===== src/rtl/int_dispatch.sv =====
// int_dispatch: integer issue/dispatch stage feeding the integer reservation station.
// Renames sources through a register status table, resolves operands from the
// register file / ROB / CDB, allocates the destination ROB tag and emits a
// registered packet with a one-cycle rs_dest strobe.
// Ports:
//   clk, reset (sync, active-low)
//   dec_*          decoded instruction in, dec_ready handshake out
//   rf_raddr*/rf_rdata*   register file read (combinational)
//   rob_full, rob_alloc, rob_alloc_tag   ROB allocation
//   rob_rtag*/rob_rready*/rob_rdata*     ROB value lookup
//   cdb_data       {tag, value}, tag 0 = idle
//   commit_*       ROB retirement
//   rs_is_full, rs_dest, rs_data         reservation station write port
module int_dispatch #(
  parameter int unsigned XLEN  = 32,
  parameter int unsigned TAG_W = 6,
  parameter int unsigned NREG  = 32
) (
  input  logic                      clk,
  input  logic                      reset,
  input  logic                      dec_valid,
  output logic                      dec_ready,
  input  logic [3:0]                dec_aluop,
  input  logic [4:0]                dec_rd,
  input  logic [4:0]                dec_rs1,
  input  logic [4:0]                dec_rs2,
  input  logic                      dec_use_imm,
  input  logic [XLEN-1:0]           dec_imm,
  output logic [4:0]                rf_raddr1,
  output logic [4:0]                rf_raddr2,
  input  logic [XLEN-1:0]           rf_rdata1,
  input  logic [XLEN-1:0]           rf_rdata2,
  input  logic                      rob_full,
  output logic                      rob_alloc,
  input  logic [TAG_W-1:0]          rob_alloc_tag,
  output logic [TAG_W-1:0]          rob_rtag1,
  output logic [TAG_W-1:0]          rob_rtag2,
  input  logic                      rob_rready1,
  input  logic                      rob_rready2,
  input  logic [XLEN-1:0]           rob_rdata1,
  input  logic [XLEN-1:0]           rob_rdata2,
  input  logic [TAG_W+XLEN-1:0]     cdb_data,
  input  logic                      commit_valid,
  input  logic [4:0]                commit_rd,
  input  logic [TAG_W-1:0]          commit_tag,
  input  logic                      rs_is_full,
  output logic                      rs_dest,
  output logic [4+TAG_W+2*XLEN+1:0] rs_data
);

  localparam int unsigned PKT_W = 4 + TAG_W + 2 * XLEN + 2;
  localparam int unsigned V1    = 2 * XLEN + 1;  // valid1 bit
  localparam int unsigned O1    = XLEN + 1;      // operand1 lsb
  localparam int unsigned V2    = XLEN;          // valid2 bit

  logic [NREG-1:0]  busy_q, busy_d;
  logic [TAG_W-1:0] tag_q [NREG];
  logic [TAG_W-1:0] tag_d [NREG];
  logic             rs_dest_q, rs_dest_d;
  logic [PKT_W-1:0] pkt_q, pkt_d;

  logic             accept;
  logic [TAG_W-1:0] cdb_tag;
  logic [XLEN-1:0]  cdb_val;
  logic [XLEN:0]    src1, src2, op2;

  assign cdb_tag = cdb_data[TAG_W+XLEN-1:XLEN];
  assign cdb_val = cdb_data[XLEN-1:0];

  // rs_dest_q in the term keeps a bubble after every send: rs_is_full lags
  // a send by two cycles, so this is what prevents overrunning the station.
  assign dec_ready = reset && !rs_is_full && !rob_full && !rs_dest_q;
  assign accept    = dec_valid && dec_ready;
  assign rob_alloc = accept;
  assign rf_raddr1 = dec_rs1;
  assign rf_raddr2 = dec_rs2;
  assign rob_rtag1 = tag_q[dec_rs1];
  assign rob_rtag2 = tag_q[dec_rs2];
  assign rs_dest   = rs_dest_q;

  // Returns {valid, value}; unresolved operands carry the producer tag.
  function automatic logic [XLEN:0] resolve(
    input logic [4:0]       rs,
    input logic             busy,
    input logic [TAG_W-1:0] tag,
    input logic [XLEN-1:0]  rf,
    input logic             rrdy,
    input logic [XLEN-1:0]  rdata,
    input logic [TAG_W-1:0] ctag,
    input logic [XLEN-1:0]  cval
  );
    if (rs == 5'd0)                        return {1'b1, XLEN'(0)};
    else if (!busy)                        return {1'b1, rf};
    else if (ctag != '0 && ctag == tag)    return {1'b1, cval};
    else if (rrdy)                         return {1'b1, rdata};
    else                                   return {1'b0, XLEN'(tag)};
  endfunction

  always_comb begin
    src1 = resolve(dec_rs1, busy_q[dec_rs1], tag_q[dec_rs1], rf_rdata1,
                   rob_rready1, rob_rdata1, cdb_tag, cdb_val);
    src2 = resolve(dec_rs2, busy_q[dec_rs2], tag_q[dec_rs2], rf_rdata2,
                   rob_rready2, rob_rdata2, cdb_tag, cdb_val);
    op2  = dec_use_imm ? {1'b1, dec_imm} : src2;
  end

  always_comb begin
    busy_d    = busy_q;
    tag_d     = tag_q;
    pkt_d     = pkt_q;
    rs_dest_d = accept;
    // Commit only releases a register still owned by the retiring tag.
    if (commit_valid && busy_q[commit_rd] && tag_q[commit_rd] == commit_tag)
      busy_d[commit_rd] = 1'b0;
    // Applied after commit so a same-cycle accept to the same rd wins.
    if (accept) begin
      pkt_d = {dec_aluop, rob_alloc_tag, src1, op2};
      if (dec_rd != 5'd0) begin
        busy_d[dec_rd] = 1'b1;
        tag_d[dec_rd]  = rob_alloc_tag;
      end
    end
  end

  always_ff @(posedge clk) begin
    if (!reset) begin
      busy_q    <= '0;
      rs_dest_q <= 1'b0;
      pkt_q     <= '0;
      for (int unsigned i = 0; i < NREG; i++) tag_q[i] <= '0;
    end else begin
      busy_q    <= busy_d;
      tag_q     <= tag_d;
      rs_dest_q <= rs_dest_d;
      pkt_q     <= pkt_d;
    end
  end

  // Late CDB broadcast during the write cycle is folded into the packet so
  // the station cannot miss it; the held packet is left untouched otherwise.
  always_comb begin
    rs_data = pkt_q;
    if (rs_dest_q && cdb_tag != '0) begin
      if (!pkt_q[V1] && pkt_q[O1 +: TAG_W] == cdb_tag) begin
        rs_data[V1]          = 1'b1;
        rs_data[O1 +: XLEN]  = cdb_val;
      end
      if (!pkt_q[V2] && pkt_q[TAG_W-1:0] == cdb_tag) begin
        rs_data[V2]          = 1'b1;
        rs_data[XLEN-1:0]    = cdb_val;
      end
    end
  end

endmodule


===== config.mk =====
export PLATFORM = asap7
export DESIGN_NAME = int_dispatch
export DESIGN_NICKNAME = d
export VERILOG_FILES = /design/src/rtl/int_dispatch.sv
export SDC_FILE = /design/constraint.sdc
export NUM_CORES = 1
export LEC_CHECK = 0
export ABC_AREA = 1
export ABC_CLOCK_PERIOD_IN_PS = 784
export BUFFER_PORTS_ARGS = -buffer_cell BUFx3_ASAP7_75t_R
export CAP_MARGIN = 5
export CORE_MARGIN = 1.5
export CORE_UTILIZATION = 65
export CORNER = WC
export DETAILED_ROUTE_END_ITERATION = 10
export GPL_TIMING_DRIVEN = 0
export HOLD_SLACK_MARGIN = 8.0
export PLACE_DENSITY = 0.89
export RECOVER_POWER = 100
export SETUP_SLACK_MARGIN = 30.0
export SLEW_MARGIN = 5
export SYNTH_ARGS = -nofsm -noshare
export SYNTH_HDL_FRONTEND = slang
export SYNTH_SLANG_ARGS = --single-unit

===== constraint.sdc =====
# times in ps, capacitances in fF
create_clock -name clk -period 784 [get_ports clk]
set_input_delay 78.4 -clock clk [delete_from_list [all_inputs] [get_ports clk]]
set_output_delay 78.4 -clock clk [all_outputs]
set_load 0.5 [all_outputs]

## After elaboration in Yosys (flattened, before gate mapping)

Index checks and enable logic that the tools add are counted.

- Word-level logic and storage cells: 119
- Bits in registers: 301
- Input port bits: 243

- Multiplexer cells: 37
- Magnitude comparators: 11
- Bitwise gates (word level): 7
- Reduce and logical (&&, ||, !) cells: 24
- Eq/ne operators: 5

Operators by type and width:

| kind | number |
|---|---|
| two-way mux 33 bit | 11 |
| bitwise mux 192 bit | 1 |
| two-way mux 32 bit | 3 |
| binary-select mux 6 bit (select 5 bit) | 3 |
| two-way mux 66 bit | 1 |
| two-way mux 6 bit | 7 |
| bitwise AND 32 bit | 1 |
| NOT 32 bit | 1 |
| OR 32 bit | 1 |
| demux 6 bit (select 5 bit) | 1 |
| equality test 6 bit | 5 |
| >= comparator 6 bit (second input constant) | 4 |
| less-than comparator 5 x 6 -> 1 bit (second input constant) | 4 |
| NOT 5 -> 6 bit | 4 |
| binary-select mux 1 bit (select 5 bit) | 3 |
| logical AND 1 bit | 14 |
| demux 1 bit (select 5 bit) | 2 |
| >= comparator 5 x 1 -> 1 bit (second input constant) | 2 |
| zero test 5 bit | 2 |
| less-than comparator 6 x 1 -> 1 bit (second input constant) | 1 |
| nonzero test 6 bit | 1 |
| zero test 1 bit | 5 |
| two-way mux 1 bit | 5 |
| nonzero test 5 bit | 1 |
| AND reduction 2 bit | 1 |

## Logic depth before layout (Yosys ltp)

Gate-level depths: netlist of the first run.

- Word-level depth: 10
- Depth in mapped cells: 18
- Mapped depth without buffers: 16

## Worst setup path before layout of the first run

No wires, ideal clock.

- Path type: in2reg
- From: input port reset
- To: register tag_q[142] (netlist bit)
- Data arrival time: 545.9 ps
- Data required time: 756.7 ps
- Buffers on the path: 4
- Cell stages on the path: 14
- Setup slack: 210.8 ps
- Cell sequence: BUFx4f -> INVx3 -> OR4x1 -> INVx2 -> AND2x4 -> INVx3 -> NOR2x1 -> AND3x1 -> BUFx3 -> NAND2x1 -> BUFx3 -> NAND2x1 -> OA211x2 -> BUFx3

- Word-level cells in the longest chain between the ends: 5

RTL lines:

| item | line | text |
|---|---|---|
| from (decl) | 20 | `input logic reset,` |
| logical AND 1 bit (3 in a row) | 72 | `assign dec_ready = reset && !rs_is_full && !rob_full && !rs_dest_q;` |
| logical AND 1 bit | 73 | `assign accept = dec_valid && dec_ready;` |
| AND reduction 2 bit (no source line) | n/a |  |
| to (signal assigned) | 133 | `tag_q <= tag_d;` |
| to (decl) | 57 | `logic [TAG_W-1:0] tag_q [NREG];` |

Several ways; a longest one is shown, not always the timed one.
A chain may end at the register's enable or synchronous reset.

## Worst setup path after layout of the first run

- From: register pkt_q[4]
- To: output port rs_data[8]

- Word-level cells in the longest chain between the ends: 4

RTL lines:

| item | line | text |
|---|---|---|
| from (decl) | 60 | `logic [PKT_W-1:0] pkt_q, pkt_d;` |
| from (signal assigned) | 135 | `pkt_q <= pkt_d;` |
| equality test 6 bit | 148 | `if (!pkt_q[V2] && pkt_q[TAG_W-1:0] == cdb_tag) begin` |
| logical AND 1 bit | 148 |  |
| two-way mux 33 bit | 148 |  |
| two-way mux 66 bit | 143 | `if (rs_dest_q && cdb_tag != '0) begin` |
| to (decl) | 48 | `output logic [4+TAG_W+2*XLEN+1:0] rs_data` |

Every way passes these cells.

==> impl_metrics.json, run 1 <==
{
  "grt_pass1_vias": 32300,
  "ys_ff_latch": 295,
  "drt_iter0_markers": 783,
  "layout-drive-gt1-share": 0.374,
  "synth_fp_nets": 3830,
  "ant_nets": 0,
  "skew_ps": 17.8,
  "fillers": 3294,
  "grt_use_total": 0.227,
  "synth.top_cell.area_share": 0.211,
  "utilization": 0.731,
  "power.leakage_nw": 6200,
  "drv_slew": 0,
  "slew_headroom": 0.440,
  "fin_crit_ps": 753,
  "port_buffers": 326,
  "vias": 38200,
  "wl_per_cell_um": 3.68,
  "synth.area.top_cells": "DFFHQNx1, OAI21x1, AOI21x1",
  "area_delta_synth_final_pct": 11.4,
  "path_cells": "INVx1 -> AO22x1 -> AO221x1 -> OR5x1 -> BUFx2 -> BUFx2 -> NAND2x1 -> OA21x2 -> BUFx2",
  "p_per_area_nw_per_um2": 1970,
  "syn_area_um2": 408,
  "first_pass_iters": 4,
  "path_max_fanout": 10,
  "start_util": 0.656,
  "combPwrFrac": 0.278,
  "status": "finished, final reports clean",
  "dp_slack_ps": 61.2,
  "finalWirelength_um": 15600,
  "chipWidth_um": 28.0,
  "crit_required_ps": 706,
  "cts_setup_buffers": 0,
  "grt_max_degree": 23,
  "drc": 0,
  "critPathCaptureType": "output port",
  "path_class": "reg -> out",
  "grt_setup_unrepaired": "false",
  "cp_slowest_stage_delay_ps": 100,
  "hpwl_um": 12100,
  "grt_pass1_wl_um": 21300,
  "routed-wl-m3_um": 6740,
  "min_delay_path_depth": 4,
  "fin_crit_sh": 0.961,
  "htreeDepth": 1,
  "cts_sinks": 295,
  "crit_top_cell": "BUFx2",
  "cts_root_buf": "BUFx8",
  "die-area_um2": 786,
  "tightest_slew_ps": 179,
  "finalWeightedCongestion": 0.770,
  "setup_ws_ps": 30.6,
  "cp-start-kind": "flip-flop",
  "synthFlopType": "DFFHQNx1",
  "hold_path_class": "in -> reg",
  "grt_overflow": 0,
  "p_seq_frac": 0.402,
  "crit_slowest_cell": "DFFHQNx1",
  "fmax_mhz": 1330,
  "clock_latency_ps": 138,
  "r2r_cells": 10,
  "whs_endpoint": "pkt_q[49]",
  "r2r_slack_ps": 42,
  "worstHoldStart": "rf_rdata1[16]",
  "tns_ps": 0,
  "arrival_ps": 675,
  "num_antenna_cells": 0,
  "p_int_mw": 0.599,
  "cts_tree": "done",
  "yosysWarnings": 1,
  "synth.distinct_cells": 46,
  "power_mw": 0.894,
  "numCtsBuffers": 19,
  "synth_top_cell_by_area": "DFFHQNx1",
  "r2r_end": "tag_q[100]",
  "ys_seq_area_frac": 0.211,
  "wirelength_m2_um": 4030,
  "r2r_start": "rs_dest",
  "async_flop_share": 0,
  "switching_share": 0.324,
  "via_per_inst": 9.02,
  "clk_pin_slew_ps": 23,
  "syn_inst": 3587,
  "finalSetupViolCount": 0,
  "cap_violations": 0,
  "die_y_um": 28.0,
  "p_clk_frac": 0.320,
  "cts_max_path_buffers": 3,
  "routed-wl-m4_um": 3370,
  "p_sw_mw": 0.289,
  "io_pins": 344,
  "irDropWorstVdd_mv": 1.74,
  "avgSynthCellArea_um2": 0.114,
  "rows": 92,
  "finalHoldViolations": 0,
  "holdWs_ps": 9.77,
  "core_area_um2": 621,
  "nets": 4285
}
## logic make-up (layout without fill, tap and decap cells)
logic type | count (synthesis) | count (layout) | synth area share
AO/OA/AOI/OAI | 1513 | 1513 | 0.420
XOR/XNOR | 8 | 8 | 0.00315
buffers and inverters | 798 | 1265 | 0.135
flip-flops | 295 | 295 | 0.211
AND/OR/NAND/NOR | 973 | 973 | 0.231
## through the flow
stage               instances  cell area, um2
floorplan                3587             408
global placement         4097             442
global route             4238             454
detailed placement       4097             442
CTS                      4234             457
finish                   4238             454
## cells in the final DEF (no fill, tap or decap), drive strengths merged, types with 6 or more instances in the layout
cell	count
OA211	89
NOR2	226
AO22	110
AND4	6
OAI22	12
INV	406
AND3	58
AOI21	384
NOR3	6
DFFHQN	295
BUF	859
AOI22	20
OA21	339
AO21	129
OAI21	414
AND2	186
OR3	6
NAND2	384
XOR2	6
AO221	9
NAND3	94
## metal layers
layer	vias up	GRT usage	part of all wire
M4	1029	0.148	0.22
M2	19400	0.440	0.26
M1	12800	-	-
M7	-	0.00621	0.0030
M6	23	0.00644	0.011
M3	4819	0.426	0.43
M5	142	0.101	0.081
## worst max-delay path by stage
stage            startpoint     endpoint  slack, ps  cells after the start
4_1_cts            pkt_q[5]   rs_data[8]         44                      9
3_5_place_dp   commit_rd[0]   busy_q[24]         61                     16
2_1_floorplan         reset   tag_q[142]        211                     14
3_3_place_gp   commit_rd[0]   busy_q[24]         64                     16
5_1_grt            pkt_q[5]  rs_data[23]         24                      9
6_report           pkt_q[4]   rs_data[8]         31                      9
## synth_stat cells (89+ instances only)
| cell | count |
|---|---|
| AO22x1 | 110 |
| AO21x1 | 129 |
| NAND3x1 | 93 |
| BUFx2 | 250 |
| OA211x2 | 89 |
| NOR2x1 | 215 |
| OAI21x1 | 414 |
| NAND2x1 | 373 |
| AOI21x1 | 384 |
| AND2x2 | 185 |
| OA21x2 | 339 |
| INVx1 | 391 |
| DFFHQNx1 | 295 |
## area by class of cell
cell class                      count  area [um2]  area share
Multi-Input combinational cell   2494         266       0.587
Sequential cell                   295        86.0       0.189
Buffer                            396        35.7      0.0787
Timing Repair Buffer              434        35.0      0.0770
Inverter                          402        18.0      0.0396
Clock buffer                       29        7.10      0.0156
Tap cell                          184        5.37      0.0118
Clock inverter                      4       0.423    0.000931
## power by group through the flow
stage / logic, mW / registers, mW / clock network [mW]
final: 0.249 / 0.360 / 0.286
after global placement: 0.236 / 0.371 / 0
after floorplan: 0.169 / 0.371 / 0
after global routing: 0.251 / 0.359 / 0.291
after detailed placement: 0.237 / 0.371 / 0
after CTS: 0.244 / 0.360 / 0.280
## state kept, by name (all words and copies together) (netlist names)
signal and count:
tag_q 186, busy_q 32, pkt_q 76, rs_dest 1
## critical path, delay by kind of cell (launching register included)
kind,cells,cell delay [ps]
compound gates,3,131
buf+inv,4,196
flops,1,100
simple gates,2,110
## timing repair
action                                  CTS  global route
hold endpoints to repair                 51             4
gates resized for setup                   0             2
hold buffers                            104             4
endpoints found under the setup margin    0             3
Power figures use the tool's default switching activity.
==> run 2, diff against run 1 <==
--- a/config.mk
+++ b/config.mk
@@ -6,16 +6,16 @@
 export NUM_CORES = 1
 export LEC_CHECK = 0
 export ABC_AREA = 1
-export ABC_CLOCK_PERIOD_IN_PS = 784
+export ABC_CLOCK_PERIOD_IN_PS = 660
 export BUFFER_PORTS_ARGS = -buffer_cell BUFx3_ASAP7_75t_R
 export CAP_MARGIN = 5
 export CORE_MARGIN = 1.5
-export CORE_UTILIZATION = 65
+export CORE_UTILIZATION = 55
 export CORNER = WC
 export DETAILED_ROUTE_END_ITERATION = 10
 export GPL_TIMING_DRIVEN = 0
 export HOLD_SLACK_MARGIN = 8.0
-export PLACE_DENSITY = 0.89
+export PLACE_DENSITY = 0.8
 export RECOVER_POWER = 100
 export SETUP_SLACK_MARGIN = 30.0
 export SLEW_MARGIN = 5
==> constraint.sdc (replaced) <==
# times in ps, capacitances in fF
create_clock -name clk -period 660 [get_ports clk]
set_input_delay 66 -clock clk [delete_from_list [all_inputs] [get_ports clk]]
set_output_delay 66 -clock clk [all_outputs]
set_load 0.5 [all_outputs]
==> run 2 against run 1 <==
Effect of this change:
- the run now ends with negative setup slack unresolved
- utilization shrank 9.1 points
- setup slack lost 47 ps
- via count rose by 1.1%
- register-to-register slack got worse by 59 ps
- final cell count is 3.4% higher
- sequential power grew 19%
- design area up 3.4%
- largest cell class unchanged
- largest power group unchanged
==> impl_metrics.json, run 2 (same netlist as run 1, synthesis figures left out) <==
{
  "finalHoldViolations": 0,
  "dp_slack_ps": -74.8,
  "cts_max_path_buffers": 3,
  "path_class": "reg -> reg",
  "drt_iter0_markers": 875,
  "finalWeightedCongestion": 0.739,
  "hold_path_class": "in -> reg",
  "power.leakage_nw": 6560,
  "setup_ws_ps": -16.1,
  "holdWs_ps": 11.3,
  "fin_crit_sh": 1.02,
  "clock_latency_ps": 139,
  "grt_max_degree": 26,
  "crit_top_cell": "INVx1",
  "skew_ps": 16.3,
  "instances_no_fill": 4384,
  "chipWidth_um": 30.2,
  "fmax_mhz": 1480,
  "final_common_cell": "BUFx2",
  "io_pins": 344,
  "nets": 4362,
  "dp.cells": 4164,
  "tightest_slew_ps": 179,
  "grt_pass1_wl_um": 22000,
  "r2r_cells": 10,
  "crit_slowest_cell": "INVx1",
  "htreeDepth": 1,
  "crit_required_ps": 781,
  "path_max_fanout": 10,
  "tns_ps": -235,
  "r2r_slack_ps": -16,
  "utilization": 0.640,
  "cts_tree": "done",
  "finalWirelength_um": 16300,
  "largest_register": "tag_q",
  "numCtsBuffers": 20,
  "finalSetupViolCount": 38,
  "crit_path_start": "rs_dest",
  "ant_nets": 0,
  "first_pass_iters": 4,
  "via_per_inst": 8.82,
  "routed-wl-m3_um": 7210,
  "cp-start-kind": "flip-flop",
  "highest_layer": "M7",
  "routed-wl-m4_um": 3390,
  "violations": "negative setup slack",
  "cap_violations": 0,
  "grt_pass1_vias": 31900,
  "die-area_um2": 914,
  "clk_pin_slew_ps": 25,
  "drv_slew": 0,
  "grt_setup_unrepaired": "true",
  "largest_register_ffs": 186,
  "path_cells": "INVx1 -> OR4x1 -> INVx1 -> AND2x4 -> INVx3 -> NOR2x1 -> AND2x2 -> AND3x1 -> INVx1 -> OA21x2",
  "drc": 0,
  "r2r_end": "tag_q[122]",
  "grt_use_total": 0.202,
  "status": "complete, but fails checks",
  "wirelength_m2_um": 4540,
  "arrival_ps": 798,
  "rows": 100,
  "slew_headroom": 0.440,
  "start_util": 0.556,
  "endpoint": "tag_q[122]",
  "cts_root_buf": "BUFx8",
  "grt_overflow": 0,
  "r2r_start": "rs_dest",
  "layout-drive-gt1-share": 0.397,
  "core_area_um2": 733,
  "die_y_um": 30.2,
  "cp_slowest_stage_delay_ps": 100,
  "layout_common_cells": "BUFx2, OAI21x1, AOI21x1",
  "irDropWorstVdd_mv": 2.19,
  "area_delta_synth_final_pct": 15.1,
  "wl_per_cell_um": 3.71,
  "fillers": 3892,
  "p_per_area_nw_per_um2": 2350,
  "reg_top3": "tag_q: 186 flops, pkt_q: 76 flops, busy_q: 32 flops",
  "critPathCaptureType": "flip-flop",
  "hpwl_um": 12500,
  "cts_sinks": 295,
  "num_antenna_cells": 0,
  "port_buffers": 326,
  "fin_crit_ps": 676,
  "vias": 38600
}
-- run 2: cell count changes in the layout (fill, tap and decap cells not counted), moves of 13 or more --
cell     delta
BUFx3      +85
BUFx2      -31
NAND2x1    -27
NAND2x2    +27
BUFx12f    +13
-- run 2: worst min-delay path by stage --
stage / from / end / cells past startpoint
finish: cdb_data[14] / pkt_q[14] / 5
global route: cdb_data[17] / pkt_q[17] / 5
CTS: dec_aluop[2] / pkt_q[74] / 4
detailed placement: pkt_q[6] / pkt_q[6] / 2
global placement: pkt_q[47] / pkt_q[47] / 2
floorplan: dec_imm[0] / pkt_q[0] / 2
-- run 2: critical path, delay by kind of cell (launching register included) --
kind / cells / cell delay [ps]
simple gates: 5 / 297
compound gates: 1 / 63
buf+inv: 4 / 213
flops: 1 / 82
-- run 2: metal layers --
layer / vias to the layer above / global-route usage
M1: 13000 / -
M2: 20200 / 0.409
M3: 4536 / 0.385
M4: 801 / 0.128
M5: 107 / 0.0715
M6: 8 / 0.00231
M7: - / 0.000726
-- run 2: per-stage QoR --
stage / total power, mW / instance area, um2
after floorplan: 0.640 / 408
after global placement: 0.723 / 444
after detailed placement: 0.724 / 444
after CTS: 1.09 / 469
after global routing: 1.12 / 469
final: 1.10 / 469
-- run 2: repair_timing --
action                                  CTS  global route
setup buffers                            13            12
pin swaps                                 8            11
hold buffers                            153             0
endpoints found under the setup margin  141           156
resized for setup                        91            26
cloned                                    4             2
endpoints found under the hold margin    69             0
-- run 2: where the power goes --
part / leakage, nW / switching [mW] / internal, mW
combinational: 5630 / 0.182 / 0.117
clock: 181 / 0.179 / 0.193
sequential: 743 / 0.00331 / 0.423
total: 6560 / 0.364 / 0.733
-- run 2: area by class of cell --
class,instances,area (um2),area share
clock buffer,26,7.29,0.0155
inverter,402,18.1,0.0386
sequential,295,86.0,0.183
buffer,396,37.8,0.0806
tap,251,7.32,0.0156
timing repair buffer,510,42.5,0.0905
clock inverter,10,2.01,0.00429
multi-input combinational,2494,268,0.572
